### src/rtl/gate_study_pkg.sv
// Shared types and constants for the gate study stimulus/checker blocks.
package gate_study_pkg;

  // Sweep controller states
  typedef enum logic [1:0] {
    IDLE = 2'd0,
    RUN  = 2'd1,
    DONE = 2'd2
  } state_t;

  // Default gate input vector width and hold counter width
  localparam int GATE_N_IN = 3;
  localparam int HOLD_W    = 8;

  // Reference truth tables for the three-input gates under study
  localparam logic [7:0] TT_AND3 = 8'h80;
  localparam logic [7:0] TT_OR3  = 8'hFE;
  localparam logic [7:0] TT_XOR3 = 8'h96;

endpackage

### src/rtl/gate_hold_timer.sv
// Hold-window timer: counts 0..HOLD-1 while running and flags the last
// cycle of each window so the controller knows when to sample and advance.
module gate_hold_timer
  import gate_study_pkg::*;
#(
  parameter int HOLD = 4
) (
  input  logic clk,
  input  logic rst,
  input  logic restart,
  input  logic run,
  output logic last
);

  localparam logic [HOLD_W-1:0] LAST_CNT = HOLD_W'(HOLD - 1);
  localparam logic [HOLD_W-1:0] CNT_ONE  = HOLD_W'(1);

  logic [HOLD_W-1:0] cnt_reg;

  // Strobe is only meaningful while the sweep is running
  assign last = run && (cnt_reg == LAST_CNT);

  // Window counter: cleared on restart, wraps to zero after the last cycle
  always_ff @(posedge clk) begin
    if (rst) begin
      cnt_reg <= '0;
    end else if (restart) begin
      cnt_reg <= '0;
    end else if (run) begin
      cnt_reg <= last ? '0 : cnt_reg + CNT_ONE;
    end
  end

endmodule

### src/rtl/gate_stim_seq.sv
// Clocked stimulus/checker for a combinational gate: sweeps every input
// combination, samples the gate at the end of each hold window, builds the
// observed truth table and counts disagreements with the expected table.
module gate_stim_seq
  import gate_study_pkg::*;
#(
  parameter int                   N_IN        = GATE_N_IN,
  parameter int                   HOLD        = 4,
  parameter logic [2**N_IN-1:0]   EXPECTED_TT = TT_AND3
) (
  input  logic                 clk,
  input  logic                 rst,
  input  logic                 start,
  input  logic                 y_in,
  output logic [N_IN-1:0]      vec,
  output logic                 busy,
  output logic                 done,
  output logic [2**N_IN-1:0]   tt_obs,
  output logic [N_IN:0]        mismatch_cnt,
  output logic                 pass
);

  localparam logic [N_IN-1:0] VEC_MAX = '1;
  localparam logic [N_IN-1:0] VEC_ONE = N_IN'(1);
  localparam logic [N_IN:0]   CNT_ONE = (N_IN + 1)'(1);

  state_t            state_reg;
  logic              sweep_go;
  logic              timer_run;
  logic              last;
  logic              y_miss;
  logic [N_IN:0]     mismatch_next;

  // A start request is honoured only outside a running sweep
  assign sweep_go      = start && (state_reg != RUN);
  assign timer_run     = (state_reg == RUN);
  assign y_miss        = (y_in != EXPECTED_TT[vec]);
  assign mismatch_next = mismatch_cnt + (y_miss ? CNT_ONE : '0);

  gate_hold_timer #(
    .HOLD (HOLD)
  ) u_timer (
    .clk     (clk),
    .rst     (rst),
    .restart (sweep_go),
    .run     (timer_run),
    .last    (last)
  );

  // Sweep FSM with registered outputs, truth-table capture and compare
  always_ff @(posedge clk) begin
    if (rst) begin
      state_reg    <= IDLE;
      vec          <= '0;
      busy         <= 1'b0;
      done         <= 1'b0;
      tt_obs       <= '0;
      mismatch_cnt <= '0;
      pass         <= 1'b0;
    end else begin
      case (state_reg)
        IDLE, DONE: begin
          if (start) begin
            state_reg    <= RUN;
            vec          <= '0;
            busy         <= 1'b1;
            done         <= 1'b0;
            pass         <= 1'b0;
            tt_obs       <= '0;
            mismatch_cnt <= '0;
          end
        end
        RUN: begin
          if (last) begin
            tt_obs[vec]  <= y_in;
            mismatch_cnt <= mismatch_next;
            if (vec == VEC_MAX) begin
              state_reg <= DONE;
              busy      <= 1'b0;
              done      <= 1'b1;
              pass      <= (mismatch_next == '0);
            end else begin
              vec <= vec + VEC_ONE;
            end
          end
        end
        default: begin
          state_reg <= IDLE;
        end
      endcase
    end
  end

endmodule

### config.mk
export PLATFORM = ihp-sg13g2
export DESIGN_NAME = gate_stim_seq
export DESIGN_NICKNAME = d
export VERILOG_FILES = /design/src/rtl/gate_study_pkg.sv /design/src/rtl/gate_hold_timer.sv /design/src/rtl/gate_stim_seq.sv
export SDC_FILE = /design/constraint.sdc
export NUM_CORES = 1
export LEC_CHECK = 0
export BUFFER_PORTS_ARGS = -buffer_cell sg13g2_buf_1
export CAP_MARGIN = 20
export CORE_MARGIN = 25
export CORE_UTILIZATION = 43
export DETAILED_ROUTE_END_ITERATION = 10
export PLACE_DENSITY = 0.64
export SLEW_MARGIN = 20
export SYNTH_ARGS = -nofsm -noshare
export SYNTH_HDL_FRONTEND = slang
export SYNTH_HIERARCHICAL = 1
export SYNTH_SLANG_ARGS = --single-unit
### constraint.sdc
create_clock -name clk -period 2 [get_ports clk]
set_clock_uncertainty 0.15 [all_clocks]
set_input_delay 0.2 -clock clk [delete_from_list [all_inputs] [get_ports clk]]
set_output_delay 0.2 -clock clk [all_outputs]
set_load 0.005 [all_outputs]
==> reports/metrics.cfg, run 1 <==
[floorplan]
num_rows=21
die_width_um=132
die-area_um2=17300
initial_core_util_pct=44.7
die_y_um=132
io_pins=22
tap_cells=0
core_um2=6400

[power_and_ir_drop]
clkPwrFrac_pct=26.7
switching_power_uw=182
p_int_uw=976
seqPwrFrac_pct=68.6
p_leak_uw=0.200
p_per_area_nw_per_um2=347
comb_power_share_pct=4.7
ir_drop_uv=2210
p_sw_share_pct=15.7

[logic_synthesis]
syn_area_um2=2860
synth_top_area_share_pct=49.7
netlist_top_cells_area=dfrbpq_1 (50%), a21oi_1 (7.6%), o21ai_1 (6.0%)
ys_ff_latch=29
yosys.area.top_type=dfrbpq_1
ys_seq_area_share_pct=49.7
synth_cell_types=32
syn_avg_cell_area_um2=16.0
ys.flop_type=dfrbpq_1
synth_warnings=4
netlist_instances=179

[global_route]
grt_remaining_overflow=0
grt_max_degree=9
antenna_found_initial=0
grt_pass1_wl_um=8370
grt_pass1_vias=1377
track_usage_pct=4.40

[critical_path]
endpoint_kind=flop
r2r-start=state_reg[1]
crit_path_start_kind=flop
crit_slowest_cell=nor4_1
worst_ep_arrival_time_ps=1710
crit_family=simple AND/OR/NAND/NOR gates
timing.rr.end=tt_obs[7]
r2r_slack_ps=240
reg2reg_depth=10
critPathMostFrequentCell=buf_1
crit_chain=nand2b_2 -> inv_1 -> nand3_1 -> nor4_1 -> nand3b_1 -> buf_1 -> buf_1 -> nor2_1 -> nand2_1 -> a21oi_1
slowest_delay_ps=250
cp_max_fo=8
worst-setup-path-type=reg -> reg
path_buf_inv=3
critPathRequiredTime_ps=1940

[clock_tree]
cts.sinks=29
numCtsBuffers=9
clock_path_buffers=2
root_buffer=buf_4
clk_latency_ps=230
cts-resized-gates=0
clk_pin_slew_ps=40
htreeDepth=3
holdBufCountCts=0
cts_setup_buffers=0
cts_tree=done

[hold_path]
hp-class=in -> reg
hold_end=state_reg[0]
min_path_cells=2
min_from=rst

[route]
drt-total-wl_um=5040
dr.first_iter.drc_count=76
drtPass1Iterations=4
drt-vias-per-instance=5.48
ant_nets=0
wl_per_cell_um=20.8
drc=0
num_vias=1326

[placement]
preCtsSetupSlack_ps=210
gp_congestion=0.503
place_inst=230
io_buffers=21
hpwl_um=3920

[timing]
tns_ps=0
drv_fanout=0
min_period_ps=1760
slew_headroom_pct=83.2
final-setup-viol-count=0
grt_setup_unrepaired=false
setup_slack_ps=239
fmax_mhz=568
finalHoldViolations=0
finalCritPeriodShare_pct=88.1
slew_violations=0
worstMarginPinSlew_ps=421

[run_status]
outcome=complete, no violations

[finish]
drive_above_1_share_pct=6.20
n_antenna_cell=0
layout_commonest_cell=buf_1
n_fill_cell=383
nNetsFinal=245
stdcell_count=242
final_cell_mix=buf_1 (33), dfrbpq_1 (29), tiehi (29)
synthToLayoutAreaGrowth_pct=16.7

[flow_run]
maxCapViolCount=0

[layout make-up]
type	count	area [µm²]	area share, %
tie cells	29	210	6.31
flip-flops and latches	29	1420	42.6
clock buffers	9	131	3.92
multi-input cells	130	1270	38.1
repair buffers	33	240	7.18
clock inverters	3	16.3	0.489
inverters	9	49.0	1.47
[how the worst max path moves through the flow]
| stage | from | to | slack [ps] | depth (start not counted) |
|---|---|---|---|---|
| 2_1_floorplan | state_reg[1] | tt_obs[4] | 390 | 8 |
| 3_3_place_gp | state_reg[1] | tt_obs[7] | 290 | 10 |
| 3_5_place_dp | state_reg[1] | tt_obs[7] | 210 | 10 |
| 4_1_cts | state_reg[1] | tt_obs[7] | 200 | 10 |
| 5_1_grt | state_reg[1] | tt_obs[7] | 10 | 10 |
| 6_report | state_reg[1] | tt_obs[7] | 240 | 10 |
[through the flow]
| step | total power [µW] | hold WS (ps) | utilization, % | instance area (µm²) |
|---|---|---|---|---|
| 3_5_place_dp | 858 | 144 | 49.8 | 3190 |
| 4_1_cts | 1170 | 46.5 | 52.1 | 3340 |
| 5_1_grt | 1200 | 53.6 | 52.1 | 3340 |
| 6_report | 1160 | 50.9 | 52.1 | 3340 |
| 3_3_place_gp | 858 | 145 | 49.8 | 3190 |
| 2_1_floorplan | 844 | 130 | - | 3060 |
[power by group through the flow]
stage          combinational (µW)  clock [µW]  sequential (µW)
2_1_floorplan                41.8           0              802
3_3_place_gp                 54.5           0              804
3_5_place_dp                 53.9           0              804
4_1_cts                      54.4         320              795
5_1_grt                      62.7         343              795
6_report                     54.6         309              795
[cell families (layout without fill, tap and decap cells)]
| family | Yosys count | count (layout) | synth area share [%] |
|---|---|---|---|
| AO/OA/AOI/OAI | 49 | 49 | 16.4 |
| XOR/XNOR | 4 | 4 | 2.03 |
| buffers and inverters | 18 | 54 | 5.39 |
| flip-flops | 29 | 29 | 49.7 |
| multiplexers | 2 | 2 | 1.27 |
| other | 2 | 29 | 0.508 |
| AND/OR/NAND/NOR | 75 | 75 | 24.7 |
[cells in the mapped netlist (all sizes together), types with 2 or more instances]
cell type,number
nor4,3
dfrbpq,29
a21o,3
nor2,13
xor2,2
nand2,11
nand3b,3
nor3,6
mux2,2
o21ai,19
or2,4
nor2b,7
buf,9
nand2b,8
and2,4
nand4,4
or3,4
a21oi,25
tiehi,2
xnor2,2
inv,9
nand3,7
[worst register-to-register path, delay by kind of cell (launching register included)]
family	cells	stage delay, ps
flops	1	180
buf+inv	3	320
simple gates	6	910
compound gates	1	70
[layer usage]
layer   GRT usage [%]  wire, µm
Metal4              0        96
Metal3           6.41      2110
Metal5              0         0
Metal2           11.8      2840
Note: power is estimated with default switching activity, not from simulation.
==> run 2: changes to the inputs <==
--- a/config.mk
+++ b/config.mk
@@ -7,7 +7,6 @@
 export LEC_CHECK = 0
 export BUFFER_PORTS_ARGS = -buffer_cell sg13g2_buf_1
 export CAP_MARGIN = 20
-export CORE_MARGIN = 25
 export CORE_UTILIZATION = 43
 export DETAILED_ROUTE_END_ITERATION = 10
 export PLACE_DENSITY = 0.64
==> reports/metrics.cfg, run 2 (synthesis gave the netlist of run 1 again) <==
[run_status]
outcome=complete, no violations

[finish]
layout_commonest_cell=buf_1
stdcell_count=243  ; +0.41%
final_cell_mix=buf_1 (34), dfrbpq_1 (29), tiehi (29)
n_antenna_cell=0  ; unchanged
nNetsFinal=246  ; +0.41%
fin_util_pct=51.9  ; -0.20 points
synthToLayoutAreaGrowth_pct=16.9
drive_above_1_share_pct=6.17  ; -0.026 points

[placement]
place_inst=229  ; -0.43%
hpwl_um=3590  ; -8.6%
preCtsSetupSlack_ps=190  ; -20.0 ps
gp_congestion=0.462  ; -8.1%
io_buffers=21  ; unchanged

[critical_path]
crit_chain=nand2b_2 -> inv_1 -> nand3_1 -> nor4_1 -> inv_1 -> nor2_1 -> nand4_1 -> o21ai_1
critPathMostFrequentCell=inv_1
critPathRequiredTime_ps=1940  ; about the same
crit_slowest_cell=nor4_1
slowest_delay_ps=240  ; about the same
crit_cells=8  ; -2
cp_max_fo=6  ; -2
endpoint_kind=flop
worstSetupStartpoint=state_reg[1]
crit_family=simple AND/OR/NAND/NOR gates
timing.rr.end=tt_obs[5]
crit_path_start_kind=flop
worst-setup-path-type=reg -> reg
r2r_slack_ps=250  ; about the same
reg2reg_depth=8  ; -2
worst_ep_arrival_time_ps=1690  ; -20 ps
path_buf_inv=2  ; -1
r2r-start=state_reg[1]

[clock_tree]
cts-resized-gates=0  ; unchanged
cts_tree=done
clk_pin_slew_ps=40  ; about the same
clk_latency_ps=220  ; about the same
clock_path_buffers=2  ; unchanged
holdBufCountCts=0  ; unchanged
htreeDepth=3  ; unchanged
cts.sinks=29  ; unchanged
root_buffer=buf_4
numCtsBuffers=9  ; unchanged
cts_setup_buffers=0  ; unchanged

[hold_path]
min_path_cells=2  ; unchanged
hold_end=state_reg[1]
hp-class=in -> reg
min_from=rst

[timing]
slew_violations=0  ; unchanged
finalCritPeriodShare_pct=87.3  ; -0.73 points
drv_fanout=0  ; unchanged
fmax_mhz=572  ; +0.83%
setup_slack_ps=253  ; +14.6 ps
finalHoldViolations=0  ; unchanged
min_period_ps=1750  ; -14.6 ps
grt_setup_unrepaired=false
tns_ps=0  ; unchanged
worstMarginPinSlew_ps=416  ; -5.32 ps
final-setup-viol-count=0  ; unchanged
slew_headroom_pct=83.4  ; +0.21 points

[power_and_ir_drop]
p_sw_share_pct=15.9  ; +0.15 points
clkPwrFrac_pct=26.9  ; +0.2 points
p_leak_uw=0.202  ; +0.64%
switching_power_uw=184  ; +1.2%
p_int_uw=976  ; about the same
p_per_area_nw_per_um2=347  ; about the same
seqPwrFrac_pct=68.5  ; about the same
ir_drop_uv=2010  ; -9.0%
comb_power_share_pct=4.6  ; about the same

[floorplan]
initial_core_util_pct=44.4  ; -0.26 points
core_um2=6440  ; +0.60%
tap_cells=0  ; unchanged
die_width_um=117  ; -11%
die_y_um=117  ; -11%
die-area_um2=13600  ; -22%
io_pins=22  ; unchanged
num_rows=21  ; unchanged

[route]
drtPass1Iterations=4  ; unchanged
drt-vias-per-instance=5.59  ; +2.1%
drc=0  ; unchanged
dr.first_iter.drc_count=77  ; +1.3%
wl_per_cell_um=19.4  ; -6.6%
num_vias=1359  ; +2.5%
ant_nets=0  ; unchanged
drt-total-wl_um=4720  ; -6.2%

[global_route]
grt_max_degree=9  ; unchanged
grt_remaining_overflow=0  ; unchanged
metal2_usage_pct=14.0  ; +2.2 points
grt_pass1_wl_um=7810  ; -6.7%
grt_pass1_vias=1368  ; -0.65%
grt_use_metal3_pct=8.06  ; +1.6 points
track_usage_pct=5.31  ; +0.91 points
grt_busiest_layer=Metal2
antenna_found_initial=0  ; unchanged
grtUsagemetal4_pct=0  ; unchanged

[flow_run]
maxCapViolCount=0  ; unchanged

## run 2: cell count changes in the layout (fill, tap and decap cells not counted)
cell   delta
buf_1     +1
## run 2: metrics by stage
stage               hold slack (ps)  total power (µW)  cell area (µm²)
finish                         62.1              1160             3340
global route                   69.3              1210             3340
CTS                            60.0              1170             3330
detailed placement              142               856             3180
global placement                146               857             3180
floorplan                       130               844             3060
## run 2: layout make-up
cell class	instances	area [µm²]
Multi-Input combinational cell	130	1270
Clock buffer	9	131
Inverter	9	49.0
Tie cell	29	210
Clock inverter	3	16.3
Fill cell	391	3100
Timing Repair Buffer	34	247
Sequential cell	29	1420
## run 2: power groups by stage
stage | combinational, µW | clock [µW] | sequential (µW)
2_1_floorplan | 41.8 | 0 | 802
3_3_place_gp | 53.1 | 0 | 804
3_5_place_dp | 52.5 | 0 | 804
4_1_cts | 52.9 | 324 | 795
5_1_grt | 61.2 | 350 | 795
6_report | 53.6 | 312 | 795
## run 2: metal layers
metal,wire length (µm),up-vias
Metal5,0,-
Metal4,19,0
Metal3,2110,6
Metal2,2590,615
Metal1,-,738
## run 2: worst max path at each step
stage | end | slack [ps]
6_report | tt_obs[5] | 250
5_1_grt | tt_obs[3] | 10
4_1_cts | tt_obs[3] | 180
3_5_place_dp | tt_obs[3] | 190
3_3_place_gp | done | 280
2_1_floorplan | tt_obs[4] | 390
==> run 3: changes to the inputs <==
--- a/config.mk
+++ b/config.mk
@@ -5,11 +5,11 @@
 export SDC_FILE = /design/constraint.sdc
 export NUM_CORES = 1
 export LEC_CHECK = 0
-export BUFFER_PORTS_ARGS = -buffer_cell sg13g2_buf_1
 export CAP_MARGIN = 20
 export CORE_UTILIZATION = 43
 export DETAILED_ROUTE_END_ITERATION = 10
-export PLACE_DENSITY = 0.64
+export DONT_BUFFER_PORTS = 1
+export PLACE_DENSITY = 0.6
 export SLEW_MARGIN = 20
 export SYNTH_ARGS = -nofsm -noshare
 export SYNTH_HDL_FRONTEND = slang
==> reports/metrics.cfg, run 3 (synthesis gave the netlist of run 1 again) <==
[run_status]
outcome=complete, no violations

[finish]
final_cell_mix=dfrbpq_1 (29), tiehi (29), a21oi_1 (24)
n_fill_cell=381  ; -2.6%
nNetsFinal=229  ; -6.9%
drive_above_1_share_pct=7.52  ; +1.3 points
fin_util_pct=50.8  ; -1.2 points
n_antenna_cell=0  ; unchanged
synthToLayoutAreaGrowth_pct=14.3

[global_route]
grt_max_degree=19  ; +10
grt_pass1_vias=1332  ; -2.6%
track_usage_pct=5.44  ; +0.13 points
grt_remaining_overflow=0  ; unchanged
antenna_found_initial=0  ; unchanged
grt_pass1_wl_um=7950  ; +1.7%

[clock_tree]
clock_path_buffers=2  ; unchanged
cts.sinks=29  ; unchanged
htreeDepth=3  ; unchanged
clk_latency_ps=220  ; about the same
numCtsBuffers=9  ; unchanged
cts_tree=done
clk_pin_slew_ps=40  ; about the same
root_buffer=buf_4

[placement]
hpwl_um=3650  ; +1.8%
gp_congestion=0.460  ; -0.56%
preCtsSetupSlack_ps=173  ; -16.6 ps
io_buffers=0  ; -100%

[critical_path]
endpoint_kind=flop
crit_path_start_kind=flop
cp_max_fo=8  ; +2
critPathRequiredTime_ps=1950  ; about the same
worst-setup-path-type=reg -> reg
worst_ep_arrival_time_ps=1700  ; about the same

[route]
ant_nets=0  ; unchanged
drtPass1Iterations=4  ; unchanged
wl_per_cell_um=22.0  ; +13%
drt-total-wl_um=4980  ; +5.4%
num_vias=1339  ; -1.5%
drc=0  ; unchanged
drt-vias-per-instance=5.92  ; +5.9%
dr.first_iter.drc_count=87  ; +13%

[hold_path]
hp-class=in -> reg

[timing]
tns_ps=0  ; unchanged
min_period_ps=1740  ; -2.30 ps
finalHoldViolations=0  ; unchanged
finalCritPeriodShare_pct=87.2  ; -0.12 points
slew_headroom_pct=81.7  ; -1.7 points
slew_violations=0  ; unchanged
worstMarginPinSlew_ps=460  ; +43.8 ps
setup_slack_ps=255  ; +2.30 ps
fmax_mhz=573  ; +0.13%
grt_setup_unrepaired=false
drv_fanout=0  ; unchanged
final-setup-viol-count=0  ; unchanged

[flow_run]
maxCapViolCount=0  ; unchanged

[floorplan]
die_width_um=117  ; unchanged
io_pins=22  ; unchanged
core_um2=6440  ; unchanged
initial_core_util_pct=44.4  ; unchanged
num_rows=21  ; unchanged
tap_cells=0  ; unchanged
die_y_um=117  ; unchanged
die-area_um2=13600  ; unchanged

[power_and_ir_drop]
ir_drop_uv=11700  ; +480%
p_per_area_nw_per_um2=355  ; +2.2%
p_leak_uw=0.208  ; +3.3%

## run 3: cell type report
cell class	instances	area (µm²)	share of cell area [%]
sequential	29	1420	43.5
multi-input combinational	130	1280	39.2
tie	29	210	6.44
timing repair buffer	17	160	4.88
clock buffer	9	131	4.00
inverter	9	50.8	1.55
clock inverter	3	16.3	0.499
## run 3: critical path, stage by stage, from the launching register on
cell and delay [ps]:
dfrbpq_1 190, nand2b_2 150, inv_2 100, nand3_1 170, nor4_2 150, nand3b_1 130, buf_1 130, buf_1 140
a22oi_1 150, nand2b_1 110, a21oi_1 60
## run 3: what timing repair did
action	4_1_cts	5_1_grt
hold buffers	4	0
gates resized for setup	0	2
hold endpoints to repair	18	0
endpoints found under the setup margin	0	3
setup buffers	0	0
## run 3: power by group
group	switching (µW)	internal, µW	total (µW)
registers	4.36	791	796
logic	36.2	19.0	55.2
clock network	140	168	309
total	181	979	1160
## run 3: final timing paths
path         cells past startpoint        end  slack (ps)          from
max reg2reg                     10  tt_obs[7]         260  state_reg[1]
min reg2reg                      2  tt_obs[3]         160     tt_obs[3]
min                              3  tt_obs[3]          40           rst
max                             10  tt_obs[7]         260  state_reg[1]
## run 3: metal layers
layer	GRT usage (%)	up-vias	wire (µm)
Metal1	-	703	-
Metal2	13.6	589	2620
Metal3	8.76	47	2190
Metal4	0	0	173
Metal5	0	-	0
## run 3: through the flow
stage	cells	area (µm²)	total power, µW	hold WS (ps)
floorplan	206	3060	844	130
global placement	207	3020	848	118
detailed placement	207	3020	848	119
CTS	223	3240	1170	27.4
global route	226	3270	1210	21.7
finish	226	3270	1160	36.1
